### config.mk
export PLATFORM = asap7
export DESIGN_NAME = spi_slave_phy
export DESIGN_NICKNAME = d
export VERILOG_FILES = /design/src/rtl/spi_pkg.sv /design/src/rtl/spi_sync_edge.sv /design/src/rtl/spi_slave_phy.sv
export SDC_FILE = /design/constraint.sdc
export NUM_CORES = 1
export LEC_CHECK = 0
export BUFFER_PORTS_ARGS = -buffer_cell BUFx2_ASAP7_75t_R
export CAP_MARGIN = 40
export CORE_MARGIN = 2
export CORE_UTILIZATION = 52
export CORNER = TC
export DETAILED_ROUTE_END_ITERATION = 8
export PLACE_DENSITY_LB_ADDON = 0.15
export SLEW_MARGIN = 20
export SYNTH_ARGS = -nofsm -noshare
export SYNTH_HDL_FRONTEND = slang
export SYNTH_HIERARCHICAL = 1
export SYNTH_MINIMUM_KEEP_SIZE = 0
export SYNTH_SLANG_ARGS = --single-unit
### constraint.sdc
# times in ps, capacitances in fF
create_clock -name clk -period 300 [get_ports clk]
set_clock_uncertainty 10 [all_clocks]
set_input_delay 60 -clock clk [delete_from_list [all_inputs] [get_ports clk]]
set_output_delay 60 -clock clk [all_outputs]
set_load 5 [all_outputs]
### src/rtl/spi_pkg.sv
// -----------------------------------------------------------------------------
// spi_pkg
// Shared constants and types for the SPI mode-3 slave front end.
//   SPI_BYTE_W      : bits per SPI byte
//   SPI_CNT_W       : width of the in-byte bit counter
//   TX_IDLE_DEFAULT : byte shifted out when no reply byte is pending
//   spi_state_e     : chip-select state (idle / active frame)
// -----------------------------------------------------------------------------
package spi_pkg;

   localparam int SPI_BYTE_W = 8;
   localparam int SPI_CNT_W  = $clog2(SPI_BYTE_W);

   localparam logic [SPI_BYTE_W-1:0] TX_IDLE_DEFAULT = 8'hFF;

   typedef enum logic {
      SPI_IDLE   = 1'b0,
      SPI_ACTIVE = 1'b1
   } spi_state_e;

endpackage : spi_pkg

### src/rtl/spi_sync_edge.sv
// -----------------------------------------------------------------------------
// spi_sync_edge
// N-stage synchroniser for an asynchronous pad signal, followed by one
// edge-detect register that yields single-cycle rise/fall pulses.
// Ports:
//   clk, rst : system clock, asynchronous active-high reset
//   i_d      : asynchronous input from the pad
//   o_sync   : synchronised level
//   o_rise   : one-cycle pulse on a synchronised 0->1 transition
//   o_fall   : one-cycle pulse on a synchronised 1->0 transition
// Parameters:
//   STAGES   : synchroniser depth (>= 2)
//   RST_VAL  : idle level the chain is preset to, so reset creates no edge
// -----------------------------------------------------------------------------
module spi_sync_edge #(
   parameter int   STAGES  = 2,
   parameter logic RST_VAL = 1'b0
) (
   input  logic clk,
   input  logic rst,
   input  logic i_d,
   output logic o_sync,
   output logic o_rise,
   output logic o_fall
);

   logic [STAGES-1:0] r_sync;
   logic              r_prev;

   // NOTE: sequential state uses non-blocking assignments so every flop in the
   // chain samples its predecessor's pre-edge value; blocking here would
   // collapse the synchroniser into a single stage.
   always_ff @(posedge clk or posedge rst) begin
      if (rst) begin
         r_sync <= {STAGES{RST_VAL}};
         r_prev <= RST_VAL;
      end else begin
         r_sync <= {r_sync[STAGES-2:0], i_d};
         r_prev <= r_sync[STAGES-1];
      end
   end

   assign o_sync = r_sync[STAGES-1];
   assign o_rise =  o_sync & ~r_prev;
   assign o_fall = ~o_sync &  r_prev;

endmodule : spi_sync_edge

### src/rtl/spi_slave_phy.sv
// -----------------------------------------------------------------------------
// spi_slave_phy
// SPI mode-3 slave front end (CPOL=1, CPHA=1, MSB first, active-low CS),
// running entirely on the system clock by oversampling the pads.
// Ports:
//   clk, rst          : system clock, asynchronous active-high reset
//   spi_sck/cs_n/mosi : pad inputs (SCK idles high)
//   spi_miso          : serial data out (1 while idle)
//   spi_miso_oe       : MISO enable, high while the frame is active
//   rx_data/rx_valid  : last complete received byte, one-cycle update pulse
//   tx_data/tx_valid  : next reply byte offered by the controller
//   tx_ready          : holding register empty
//   tx_underrun       : pulse when TX_IDLE was substituted for a missing byte
//   frame_start/end   : pulses on synchronised CS fall / rise
//   frame_partial     : with frame_end, high if a partial byte was discarded
// -----------------------------------------------------------------------------
module spi_slave_phy
   import spi_pkg::*;
#(
   parameter int                    SYNC_STAGES = 2,
   parameter logic [SPI_BYTE_W-1:0] TX_IDLE     = TX_IDLE_DEFAULT
) (
   input  logic                  clk,
   input  logic                  rst,
   input  logic                  spi_sck,
   input  logic                  spi_cs_n,
   input  logic                  spi_mosi,
   output logic                  spi_miso,
   output logic                  spi_miso_oe,
   output logic [SPI_BYTE_W-1:0] rx_data,
   output logic                  rx_valid,
   input  logic [SPI_BYTE_W-1:0] tx_data,
   input  logic                  tx_valid,
   output logic                  tx_ready,
   output logic                  tx_underrun,
   output logic                  frame_start,
   output logic                  frame_end,
   output logic                  frame_partial
);

   // ---------------------------------------------------------------- sync
   logic w_sck_rise, w_sck_fall, w_sck_sync;
   logic w_cs_rise,  w_cs_fall,  w_cs_sync;

   spi_sync_edge #(.STAGES(SYNC_STAGES), .RST_VAL(1'b1)) u_sync_sck (
      .clk    (clk),
      .rst    (rst),
      .i_d    (spi_sck),
      .o_sync (w_sck_sync),
      .o_rise (w_sck_rise),
      .o_fall (w_sck_fall)
   );

   spi_sync_edge #(.STAGES(SYNC_STAGES), .RST_VAL(1'b1)) u_sync_cs (
      .clk    (clk),
      .rst    (rst),
      .i_d    (spi_cs_n),
      .o_sync (w_cs_sync),
      .o_rise (w_cs_rise),
      .o_fall (w_cs_fall)
   );

   // MOSI needs only its level; its chain has the same depth as SCK's so the
   // sampled bit lines up with the detected rising edge.
   logic [SYNC_STAGES-1:0] r_mosi_sync;
   logic                   w_mosi;

   always_ff @(posedge clk or posedge rst) begin
      if (rst) r_mosi_sync <= '0;
      else     r_mosi_sync <= {r_mosi_sync[SYNC_STAGES-2:0], spi_mosi};
   end

   assign w_mosi = r_mosi_sync[SYNC_STAGES-1];

   // ---------------------------------------------------------------- state
   spi_state_e            r_state;
   logic [SPI_CNT_W-1:0]  r_bitcnt;
   logic [SPI_BYTE_W-2:0] r_rx_shift;   // first 7 bits; the 8th goes straight to rx_data
   logic [SPI_BYTE_W-1:0] r_tx_shift;
   logic [SPI_BYTE_W-1:0] r_hold;
   logic                  r_hold_full;
   logic                  r_miso;

   logic                  w_active;
   logic                  w_edge_ok;    // frame active and not ending this cycle
   logic                  w_load;
   logic                  w_accept;
   logic [SPI_BYTE_W-1:0] w_load_byte;

   assign w_active    = (r_state == SPI_ACTIVE);
   // A CS rise in the same cycle as an SCK edge ends the frame; the edge is dropped.
   assign w_edge_ok   = w_active && !w_cs_rise;
   assign w_load      = w_edge_ok && w_sck_fall && (r_bitcnt == '0);
   assign w_accept    = tx_valid && !r_hold_full;
   assign w_load_byte = r_hold_full ? r_hold : TX_IDLE;

   always_ff @(posedge clk or posedge rst) begin
      if (rst) begin
         r_state       <= SPI_IDLE;
         r_bitcnt      <= '0;
         r_rx_shift    <= '0;
         r_tx_shift    <= '0;
         r_hold        <= '0;
         r_hold_full   <= 1'b0;
         r_miso        <= 1'b1;
         rx_data       <= '0;
         rx_valid      <= 1'b0;
         tx_underrun   <= 1'b0;
         frame_start   <= 1'b0;
         frame_end     <= 1'b0;
         frame_partial <= 1'b0;
      end else begin
         rx_valid      <= 1'b0;
         tx_underrun   <= 1'b0;
         frame_start   <= 1'b0;
         frame_end     <= 1'b0;
         frame_partial <= 1'b0;

         // Holding register: a load reads the old content (or finds it empty)
         // before a same-cycle accept writes the new byte.
         r_hold_full <= w_accept | (r_hold_full & ~w_load);
         if (w_accept) r_hold <= tx_data;

         if (!w_active) begin
            r_miso <= 1'b1;
            if (w_cs_fall) begin
               r_state     <= SPI_ACTIVE;
               r_bitcnt    <= '0;
               frame_start <= 1'b1;
            end
         end else if (w_cs_rise) begin
            r_state       <= SPI_IDLE;
            frame_end     <= 1'b1;
            frame_partial <= (r_bitcnt != '0);
            r_bitcnt      <= '0;
            r_tx_shift    <= '0;
            r_miso        <= 1'b1;
         end else if (w_sck_fall) begin
            if (r_bitcnt == '0) begin
               r_miso      <= w_load_byte[SPI_BYTE_W-1];
               r_tx_shift  <= {w_load_byte[SPI_BYTE_W-2:0], 1'b0};
               tx_underrun <= !r_hold_full;
            end else begin
               r_miso     <= r_tx_shift[SPI_BYTE_W-1];
               r_tx_shift <= {r_tx_shift[SPI_BYTE_W-2:0], 1'b0};
            end
         end else if (w_sck_rise) begin
            r_rx_shift <= {r_rx_shift[SPI_BYTE_W-3:0], w_mosi};
            r_bitcnt   <= r_bitcnt + 1'b1;   // wraps to 0 after the 8th bit
            if (r_bitcnt == SPI_CNT_W'(SPI_BYTE_W-1)) begin
               rx_data  <= {r_rx_shift, w_mosi};
               rx_valid <= 1'b1;
            end
         end
      end
   end

   assign spi_miso_oe = w_active;
   assign spi_miso    = w_active ? r_miso : 1'b1;
   assign tx_ready    = !r_hold_full;

   // The synchronised SCK/CS levels are only consumed through their edges.
   logic w_unused;
   assign w_unused = w_sck_sync ^ w_cs_sync;

endmodule : spi_slave_phy

* Yosys cells after proc, flatten, opt, wreduce, memory -nomap -nowiden
Index checks and enable logic that the tools add are counted. W data, S select, Z words.
Cells by class: add/subtract/negate cells 1, multiply operators 0, div/mod/pow operators 0, order comparisons 0, equality and inequality tests 4, shifts and indexed selects 0, mux-type cells 31, bitwise gates (word level) 13, reduce and logical (&&, ||, !) cells 14
Operators with widths (count):
- $mux W8 | 4
- $mux W1 | 22
- $mux W3 | 5
- $not A1 Y1 | 7
- $ne A3 B3 Y1 const B | 2
- $and A1 B1 Y1 | 5
- $reduce_and A5 Y1 | 1
- $logic_and A1 B1 Y1 | 4
- $reduce_and A4 Y1 | 1
- $reduce_bool A2 Y1 | 2
- $add A3 B1 Y3 const B | 1
- $eq A3 B3 Y1 const B | 1
- $logic_not A3 Y1 | 1
- $ne A3 B2 Y1 const B | 1
- $reduce_and A3 Y1 | 1
- $reduce_bool A3 Y1 | 1
- $logic_not A1 Y1 | 2
- $reduce_and A2 Y1 | 1
- $or A1 B1 Y1 | 1
Storage, ports and cells: bits in registers 50, bits in latches 0, bits in writable memories 0, ROM bits 0, output and inout port bits 16, memories 0

* Depth between registers and ports, before layout
Gate-level depths: netlist (run 1).
depth after elaboration 9, mapped depth 7

* Hierarchy
Netlist (run 1), hierarchy kept.
By module, submodules not included:
- spi_slave_phy | times used 1, cells an instance 187, area an instance 28.460 sq um, sequential area each 16.300 sq um
- spi_sync_edge | times used 2, cells an instance 9, area an instance 1.589 sq um, sequential area each 1.137 sq um

* Worst setup path after synthesis (run 1)
No wires, ideal clock.
kind reg2reg, start point register r_hold_full, end point register r_hold[0], setup time 18.9 ps, data arrival time 231.4 ps, setup slack 39.7 ps, stages on the path, launching flop included 5, cells stage by stage DFFASRHQNx1 -> BUFx2 -> NAND2x1 -> BUFx2 -> OA21x2
On the way: cells in the longest elaborated chain, start to end 2
Ends and longest elaborated chain:
- from (decl) | line spi_slave_phy.sv:81 | logic r_hold_full;
- from (signal assigned) | line spi_slave_phy.sv:121 | r_hold_full <= w_accept | (r_hold_full & ~w_load);
- $logic_not A1 Y1 | line spi_slave_phy.sv:94 | assign w_accept = tx_valid && !r_hold_full;
- $logic_and A1 B1 Y1 | line spi_slave_phy.sv:94
- to (signal assigned) | line spi_slave_phy.sv:122 | if (w_accept) r_hold <= tx_data;
- to (decl) | line spi_slave_phy.sv:80 | logic [SPI_BYTE_W-1:0] r_hold;
No other way between the ends. A chain may end at the register's enable or synchronous reset.

* Worst setup path in the final report (run 1)
start point register r_state (netlist: spi_miso_oe), end point output port spi_miso
On the way: cells in the longest elaborated chain, start to end 1
Ends and longest elaborated chain:
- from (decl) | line spi_slave_phy.sv:76 | spi_state_e r_state;
- from (signal assigned) | line spi_slave_phy.sv:99 | r_state <= SPI_IDLE;
- from (signal assigned) | line spi_slave_phy.sv:127 | r_state <= SPI_ACTIVE;
- from (signal assigned) | line spi_slave_phy.sv:132 | r_state <= SPI_IDLE;
- $mux W1 | line spi_slave_phy.sv:159 | assign spi_miso = w_active ? r_miso : 1'b1;
- to (decl) | line spi_slave_phy.sv:28 | output logic spi_miso,
No other way between the ends.

==> run_results.csv, run 1 <==
group,metric,value,unit
status,status,"finished clean",
sta,setup_viol,0,
worst_setup_path,path_max_fanout,5,
routing,avgViaCountPerCell,5.70,
routing,via_count,1996,
worst_setup_path,startpoint_type,"register",
clock_tree,h-tree-depth,2,
sta,finalHoldViolations,0,
synth,synthSimpleGateAreaFrac,18.4,%
sta,grt_setup_unrepaired,"false",
final_layout,final_cell_mix,"DFFASRHQNx1, TIEHIx1, BUFx2",
clock_tree,clk_pin_slew_worst_paths,42,ps
worst_setup_path,rrSetupSlack,21,ps
final_layout,n_antenna_cell,0,
synth,ys.flop_type,"DFFASRHQNx1",
worst_setup_path,arrival,213,ps
worst_setup_path,worst-path-buf-inv,3,
worst_setup_path,end_kind,"output pin",
place,portBuffers,29,
sta,finalCritPeriodShare,94.3,%
synth,async_flop_share,100,%
place,dp_worst_setup_slack,24.5,ps
clock_tree,clk_latency,57,ps
power,total_power,0.518,mW
final_layout,nets,307,
synth,synth_comb_area_leader,"simple AND/OR/NAND/NOR gates",
sta,clock.fmax,3540,MHz
die,io-pin-count,30,
synth,synth_compound_area_share,14.5,%
sta,period_minus_slack,283,ps
synth,ys_ff_latch,49,
routing,wl_per_cell,1.46,um
sta,worst_slack,17.1,ps
die,rows,28,
die,start_util,54.2,%
die,fp.dieW,11.8,um
final_layout,synthToLayoutAreaGrowth,21.7,%
routing,dr.pass1.iters,3,
final_layout,multi_input_area,10.4,um^2
place,dp_cells,334,
synth,yosysWarnings,34,
final_layout,nFillCells,322,
grt,grt_max_degree,29,
synth,avgSynthCellArea,0.154,um^2
synth,syn_area,31.6,um^2
clock_tree,cts.sinks,49,
final_layout,seq_area,18.6,um^2
grt,track_usage,4.71,%
synth,synth_cells,205,
clock_tree,clockBufferDepth,2,
power,p_per_area,13500,nW/um^2
worst_setup_path,cpMaxStageDelayCell,"DFFASRHQNx1",
job,drv_cap,0,
grt,grt_first_pass_wirelength,851,um
grt,grt_pass1_vias,1804,
place,dp_hpwl,385,um
routing,drc,0,
worst_setup_path,cp_cell_sequence,"BUFx3 -> INVx1 -> NAND2x1 -> BUFx2",
die,die_h,11.8,um
power,worst_ir_drop_vdd,3.55,mV
place,routabilityCongestion,0.552,
synth,synth-xor-area-share,0,%
routing,antenna_left,0,
worst_setup_path,critPathRequiredTime,230,ps
routing,wl,512,um
clock_tree,cts_tree,"built",
synth,synthAdderAreaFrac,0,%
worst_setup_path,cpPeakStageDelay,70,ps
synth,ys_seq_area_share,58.7,%
clock_tree,cts_resized,0,
final_layout,stdcell_count,350,
sta,drv_slew,0,
sta,finalSetupTns,0,ps
final_layout,layout-drive-gt1-share,32.0,%
routing,drt_iter0_markers,66,
grt,overflow,0,
worst_setup_path,path_class,"register to output pin",
die,dieArea,139,um^2
sta,tightest_slew,140,ps
clock_tree,root_buffer,"BUFx2",
die,core,58.4,um^2
sta,slew_headroom,56.4,%
synth,synth.distinct_cells,22,
worst_hold_path,worstHoldPathType,"input port to register",
worst_setup_path,crit_family,"buffers and inverters",
clock_tree,cts_buffers,5,
power,p_leak,25.1,nW
state kept, by name, indices dropped and copies added, names as in the netlist, 2 cells and up:
signal and cells:
u_sync_sck/r_sync 2, r_tx_shift 7, r_bitcnt 3, u_sync_cs/r_sync 2
rx_data 8, r_hold 8, r_rx_shift 7, r_mosi_sync 2
per-stage QoR:
stage / area (um^2) / util, % / hold slack (ps)
after floorplan: 33.7 / - / 36.6
after global placement: 37.3 / 63.9 / 36.9
after detailed placement: 37.3 / 63.9 / 37.5
after CTS: 38.3 / 65.6 / 1.28
after global routing: 38.5 / 65.9 / 2.37
final: 38.5 / 65.9 / 8.54
Yosys cell counts, types with 2 or more instances:
cell / n / area, um^2
INVx1: 40 / 1.75
NAND2x1: 12 / 1.05
AND2x4: 2 / 0.292
TIEHIx1: 3 / 0.131
OA21x2: 11 / 1.12
OR5x1: 3 / 0.350
AO32x1: 7 / 0.816
OR3x1: 8 / 0.700
BUFx2: 5 / 0.365
AND2x2: 19 / 1.66
AOI21x1: 16 / 1.87
AO21x1: 2 / 0.175
AO221x1: 2 / 0.292
AND3x1: 6 / 0.525
OR2x2: 9 / 0.787
NOR2x1: 4 / 0.350
INVx4: 3 / 0.262
DFFASRHQNx1: 49 / 18.6
power breakdown:
| group | switching [mW] | internal, mW | leakage [nW] |
|---|---|---|---|
| Combinational | 0.0806 | 0.0875 | 16.3 |
| Clock | 0.0567 | 0.0268 | 0.546 |
| Sequential | 0.0373 | 0.229 | 8.29 |
| Total | 0.175 | 0.344 | 25.1 |
what timing repair did:
item / in CTS / in global routing
setup buffers: 1 / 0
endpoints found under the setup margin: 2 / 0
hold buffers: 4 / 3
endpoints found under the hold margin: 9 / 3
area by class of cell:
cell class	instances	area share (%)
tie	49	5.57
inverter	43	5.27
multi-input combinational	104	27.0
sequential	49	48.3
tap	56	4.24
timing repair buffer	41	8.11
clock buffer	8	1.52
worst reg2reg max path: cells and delay by family, from the launching register on:
family | cells | stage delay (ps)
compound gates | 1 | 12
buf+inv | 2 | 26
flops | 1 | 75
simple gates | 3 | 138
metal layers:
metal / wire length, um / vias to the layer above / track usage [%]
M1: - / 774 / -
M2: 201 / 1105 / 10.7
M3: 233 / 97 / 8.24
M4: 56 / 20 / 2.20
M5: 21 / 0 / 2.26
M6: 0 / 0 / 0
M7: 0 / - / 0
kinds of logic (layout without fill, tap and decap cells):
| kind of cell | count (synthesis) | in the layout |
|---|---|---|
| AND/OR/NAND/NOR | 64 | 64 |
| flip-flops | 49 | 49 |
| buffers and inverters | 49 | 92 |
| AO/OA/AOI/OAI | 40 | 40 |
| other | 3 | 49 |
final timing paths:
path,from,endpoint,cells past startpoint
max,spi_miso_oe,spi_miso,4
min,tx_data[2],r_hold[2],2
max reg2reg,u_sync_sck/r_sync[1],rx_data[6],6
min reg2reg,r_mosi_sync[0],r_mosi_sync[1],1
max in group asynchronous,rst,r_bitcnt[1],4
min in group asynchronous,rst,u_sync_cs/r_sync[1],3
Note: power is estimated with default switching activity, not from simulation.
==> inputs of run 2 (changes only) <==
--- a/config.mk
+++ b/config.mk
@@ -5,14 +5,14 @@
 export SDC_FILE = /design/constraint.sdc
 export NUM_CORES = 1
 export LEC_CHECK = 0
-export BUFFER_PORTS_ARGS = -buffer_cell BUFx2_ASAP7_75t_R
+export BUFFER_PORTS_ARGS = -buffer_cell BUFx3_ASAP7_75t_R
 export CAP_MARGIN = 40
 export CORE_MARGIN = 2
 export CORE_UTILIZATION = 52
 export CORNER = TC
+export CTS_CLUSTER_SIZE = 16
 export DETAILED_ROUTE_END_ITERATION = 8
 export PLACE_DENSITY_LB_ADDON = 0.15
-export SLEW_MARGIN = 20
 export SYNTH_ARGS = -nofsm -noshare
 export SYNTH_HDL_FRONTEND = slang
 export SYNTH_HIERARCHICAL = 1
==> run_results.csv, run 2 (synthesized netlist as in run 1, its figures left out) <==
group,metric,value,unit
clock_tree,clk_latency,57,ps
worst_hold_path,hold_path.startpoint,"tx_data[4]",
place,dp_hpwl,377,um
power,total_power,0.522,mW
power,netSwitchingPower,0.180,mW
power,p_leak,26.6,nW
power,comb_power_share,32.5,%
worst_setup_path,end_kind,"output pin",
clock_tree,cts_resized,0,
sta,drv_slew,0,
routing,wl_per_cell,1.42,um
routing,avgViaCountPerCell,5.66,
worst_setup_path,r2r_start,"u_sync_sck/r_sync[1]",
sta,tightest_slew,139,ps
place,dp_worst_setup_slack,24.7,ps
place,portBuffers,29,
final_layout,multi_input_area,10.4,um^2
final_layout,layout-drive-gt1-share,32.0,%
die,fp.dieW,11.8,um
worst_setup_path,arrival,212,ps
die,core,58.4,um^2
final_layout,final_cell_mix,"DFFASRHQNx1, TIEHIx1, INVx1",
worst_setup_path,startpoint_type,"register",
status,status,"finished clean",
clock_tree,cts_buffers,5,
die,dieArea,139,um^2
sta,period_minus_slack,282,ps
clock_tree,clockBufferDepth,2,
sta,finalHoldViolations,0,
sta,slew_headroom,56.5,%
grt,overflow,0,
routing,antenna_left,0,
final_layout,nets,307,
job,drv_cap,0,
sta,finalCritPeriodShare,94.1,%
sta,grt_setup_unrepaired,"false",
power,power.share.switching,34.4,%
final_layout,stdcell_count,350,
worst_setup_path,path_class,"register to output pin",
sta,worst_slack,17.6,ps
place,routabilityCongestion,0.551,
grt,grt_first_pass_wirelength,819,um
worst_setup_path,cp-startpoint,"spi_miso_oe",
power,worst_ir_drop_vdd,3.42,mV
die,io-pin-count,30,
die,rows,28,
final_layout,nFillCells,355,
final_layout,seq_area,18.6,um^2
clock_tree,cts.sinks,49,
grt,track_usage,4.46,%
clock_tree,root_buffer,"BUFx2",
worst_hold_path,worstHoldPathType,"input port to register",
worst_setup_path,critPathRequiredTime,230,ps
place,placedInstanceArea,37.7,um^2
sta,finalSetupTns,0,ps
place,dp_cells,334,
routing,wl,496,um
power,power_frac_seq,51.1,%
sta,clock.fmax,3540,MHz
clock_tree,cts_tree,"built",
clock_tree,h-tree-depth,2,
final_layout,n_antenna_cell,0,
die,start_util,54.2,%
power,intPower,0.343,mW
power,pwr-share-clk,16.4,%
clock_tree,clk_pin_slew_worst_paths,47,ps
final_layout,design_area,38.9,um^2
die,die_h,11.8,um
sta,setup_viol,0,
final_layout,synthToLayoutAreaGrowth,23.1,%
grt,grt_max_degree,29,
final_layout,reg_top3,"r_hold (8), rx_data (8)",
grt,grt_pass1_vias,1765,
power,p_per_area,13400,nW/um^2
worst_setup_path,path_max_fanout,6,
routing,via_count,1981,
routing,dr.pass1.iters,4,
routing,drt_iter0_markers,60,
routing,drc,0,
[run 2: worst max-delay path, cell delays in order, from the launching register on]
cell	delay [ps]
DFFASRHQNx1	71
BUFx3	29
INVx1	19
NAND2x1	11
BUFx3	24
[run 2: layout make-up]
type                       instances  share of cell area, %
timing repair buffer              41                   9.10
clock inverter                     2                  0.449
inverter                          43                   5.20
sequential                        49                   47.7
tie                               49                   5.50
multi-input combinational        104                   26.7
tap                               56                   4.19
clock buffer                       6                   1.12
[run 2: final timing paths]
| path | cells after the start | end | slack, ps |
|---|---|---|---|
| max | 4 | spi_miso | 18 |
| min | 2 | r_hold[4] | 4 |
| max reg2reg | 6 | rx_data[4] | 22 |
| min reg2reg | 1 | r_mosi_sync[1] | 35 |
| max in group asynchronous | 4 | r_bitcnt[0] | 166 |
| min in group asynchronous | 3 | u_sync_cs/r_sync[1] | 10 |
[run 2: power groups by stage]
| stage | sequential (mW) | clock, mW | combinational [mW] |
|---|---|---|---|
| floorplan | 0.271 | 0 | 0.140 |
| global placement | 0.274 | 0 | 0.164 |
| detailed placement | 0.274 | 0 | 0.166 |
| CTS | 0.267 | 0.0862 | 0.169 |
| global route | 0.270 | 0.0913 | 0.179 |
| finish | 0.267 | 0.0858 | 0.170 |
[run 2: routing by layer]
metal / up-vias / global-route usage, % / share of wire (%) / routed length, um
M7: - / 0 / 0 / 0
M6: 0 / 0 / 0 / 0
M1: 774 / - / - / -
M3: 114 / 7.75 / 45 / 223
M4: 22 / 1.99 / 11 / 54
M2: 1071 / 10.7 / 40 / 197
M5: 0 / 1.66 / 3.8 / 19
[run 2: per-stage QoR]
step / util [%] / hold slack [ps]
2_1_floorplan: - / 36.6
3_3_place_gp: 64.6 / 37.2
3_5_place_dp: 64.6 / 37.8
4_1_cts: 66.3 / 0.405
5_1_grt: 66.7 / 1.23
6_report: 66.7 / 3.84
[run 2: timing repair]
action                                  CTS  global route
hold endpoints to repair                  9             3
setup buffers                             1             0
endpoints found under the setup margin    1             0
hold buffers                              4             3
==> inputs of run 3 (changes only) <==
--- a/config.mk
+++ b/config.mk
@@ -5,6 +5,7 @@
 export SDC_FILE = /design/constraint.sdc
 export NUM_CORES = 1
 export LEC_CHECK = 0
+export ABC_AREA = 1
 export BUFFER_PORTS_ARGS = -buffer_cell BUFx3_ASAP7_75t_R
 export CAP_MARGIN = 40
 export CORE_MARGIN = 2
==> run_results.csv, run 3 <==
group,metric,value,unit
status,status,"finished clean",
clock_tree,root_buffer,"BUFx2",
grt,grt_max_degree,25,
die,die_h,12.1,um
synth,avgSynthCellArea,0.153,um^2
power,worst_ir_drop_vdd,3.40,mV
clock_tree,clk_latency,56,ps
die,start_util,54.5,%
synth,synth_cells,225,
sta,finalCritPeriodShare,92.3,%
worst_setup_path,path_class,"register to register",
sta,clock.fmax,3610,MHz
clock_tree,cts_tree,"built",
worst_hold_path,worstHoldPathType,"input port to register",
clock_tree,clk_pin_slew_worst_paths,42,ps
clock_tree,cts.sinks,49,
worst_setup_path,arrival,308,ps
power,power_frac_seq,47.8,%
synth,synth.distinct_cells,24,
synth,synth.most_common_cell,"DFFASRHQNx1",
routing,wl_m2,196,um
routing,wl_m4,45,um
final_layout,final_cell_mix,"DFFASRHQNx1, TIEHIx1, OAI21x1",
synth,ys_ff_latch,49,
die,fp.dieW,12.1,um
routing,antenna_left,0,
grt,grt_first_pass_wirelength,862,um
die,dieArea,147,um^2
power,p_per_area,13000,nW/um^2
worst_setup_path,startpoint_type,"register",
power,netSwitchingPower,0.208,mW
sta,grt_setup_unrepaired,"false",
power,power.share.switching,38.6,%
final_layout,layout-drive-gt1-share,25.2,%
clock_tree,h-tree-depth,2,
synth,synth_area_leader_cell,"DFFASRHQNx1",
routing,dr.pass1.iters,2,
power,p_leak,27.7,nW
sta,finalSetupTns,0,ps
synth,synth_comb_area_leader,"compound AO/OA/AOI/OAI gates",
die,io-pin-count,30,
synth,yosysWarnings,34,
worst_setup_path,end_kind,"register",
synth,syn_area,34.4,um^2
routing,avgViaCountPerCell,5.15,
worst_setup_path,critPathRequiredTime,331,ps
synth,synthSimpleGateAreaFrac,17.9,%
sta,period_minus_slack,277,ps
routing,wl_m3,239,um
final_layout,reg_top3,"r_hold (8), rx_data (8)",
die,core,63.0,um^2
worst_setup_path,path_max_fanout,14,
synth,synthAdderAreaFrac,0,%
synth,netlist.area_leader.share,54.1,%
final_layout,nets,328,
place,dp_hpwl,383,um
place,routabilityCongestion,0.539,
routing,drc,0,
grt,track_usage,4.28,%
clock_tree,cts_resized,0,
sta,finalHoldViolations,0,
die,rows,29,
routing,drt_iter0_markers,27,
power,intPower,0.331,mW
place,portBuffers,29,
power,pwr-share-clk,16.4,%
routing,wl,493,um
grt,grt_pass1_vias,1858,
power,total_power,0.539,mW
synth,synth_top_cells_by_area,"DFFASRHQNx1, OAI21x1, NAND2x1",
clock_tree,cts_buffers,5,
synth,synth-xor-area-share,0.467,%
sta,drv_slew,0,
synth,synthTopCellsByCount,"DFFASRHQNx1, OAI21x1, INVx1, NAND2x1, NOR2x1",
job,drv_cap,0,
sta,setup_viol,0,
routing,wl_per_cell,1.33,um
synth,ys_seq_area_share,54.1,%
synth,synth_compound_area_share,18.1,%
sta,slew_headroom,71.8,%
synth,ys.flop_type,"DFFASRHQNx1",
synth,async_flop_share,100,%
power,comb_power_share,35.8,%
routing,via_count,1916,
grt,overflow,0,
final_layout,n_antenna_cell,0,
final_layout,synthToLayoutAreaGrowth,21.0,%
clock_tree,clockBufferDepth,2,
sta,tightest_slew,90.4,ps
run 3: metal layers:
metal	GRT usage, %	vias up	share of wire, %
M6	0	0	0
M4	2.38	14	9.1
M3	8.56	66	48
M2	9.12	1029	40
M1	-	807	-
M7	0	-	0
M5	0.850	0	2.2
run 3: what timing repair did:
item,CTS,global route
setup buffers,0,1
endpoints found under the setup margin,0,1
hold buffers,4,6
hold endpoints to repair,9,6
run 3: kinds of logic after synthesis:
| group | Yosys count |
|---|---|
| AOI/OAI and AO/OA | 56 |
| DFF | 49 |
| xor gates and xnor gates | 1 |
| and+or+nand+nor | 64 |
| other | 3 |
| buffers and inverters | 52 |
run 3: final cells by class:
cell class / instances / area (um^2)
Multi-Input combinational cell: 121 / 12.5
Fill cell: 358 / 21.4
Clock inverter: 1 / 0.0875
Tie cell: 49 / 2.14
Inverter: 44 / 2.23
Tap cell: 58 / 1.69
Timing Repair Buffer: 44 / 3.76
Sequential cell: 49 / 18.6
Clock buffer: 6 / 0.539
run 3: through the flow:
stage / util (%) / hold WS [ps] / area, um^2 / worst slack, ps / cells
floorplan: - / 36.6 / 36.4 / 47.6 / 271
global placement: 63.7 / 37.0 / 40.1 / 30.7 / 354
detailed placement: 63.7 / 37.4 / 40.1 / 26.5 / 354
CTS: 65.1 / 0.695 / 41.0 / 9.05 / 365
global route: 66.0 / 0.234 / 41.6 / 12.8 / 372
finish: 66.0 / 3.78 / 41.6 / 23.1 / 372
run 3: final timing paths:
kind | from | endpoint | slack [ps] | depth (start not counted)
worst min register to register | r_mosi_sync[0] | r_mosi_sync[1] | 31 | 1
worst max register to register | u_sync_sck/r_sync[1] | r_rx_shift[1] | 23 | 7
min in group asynchronous | rst | u_sync_cs/r_sync[1] | 11 | 3
worst max-delay path | u_sync_sck/r_sync[1] | r_rx_shift[1] | 23 | 7
worst min-delay path | tx_data[1] | r_hold[1] | 4 | 2
max in group asynchronous | rst | r_tx_shift[6] | 169 | 4
run 3: power by group through the flow:
| stage | combinational, mW | clock [mW] | sequential [mW] |
|---|---|---|---|
| after global placement | 0.187 | 0 | 0.265 |
| after detailed placement | 0.189 | 0 | 0.265 |
| after global routing | 0.204 | 0.0957 | 0.261 |
| after CTS | 0.191 | 0.0904 | 0.259 |
| after floorplan | 0.170 | 0 | 0.263 |
| final | 0.193 | 0.0885 | 0.258 |
run 3: critical path, stage by stage, from the launching register on:
cell and delay [ps]:
DFFASRHQNx1 81, INVx4 15, NOR2x2 13, NOR2x1 31, NAND2x2 35, BUFx6f 35, NAND2x1 14, OA21x2 23
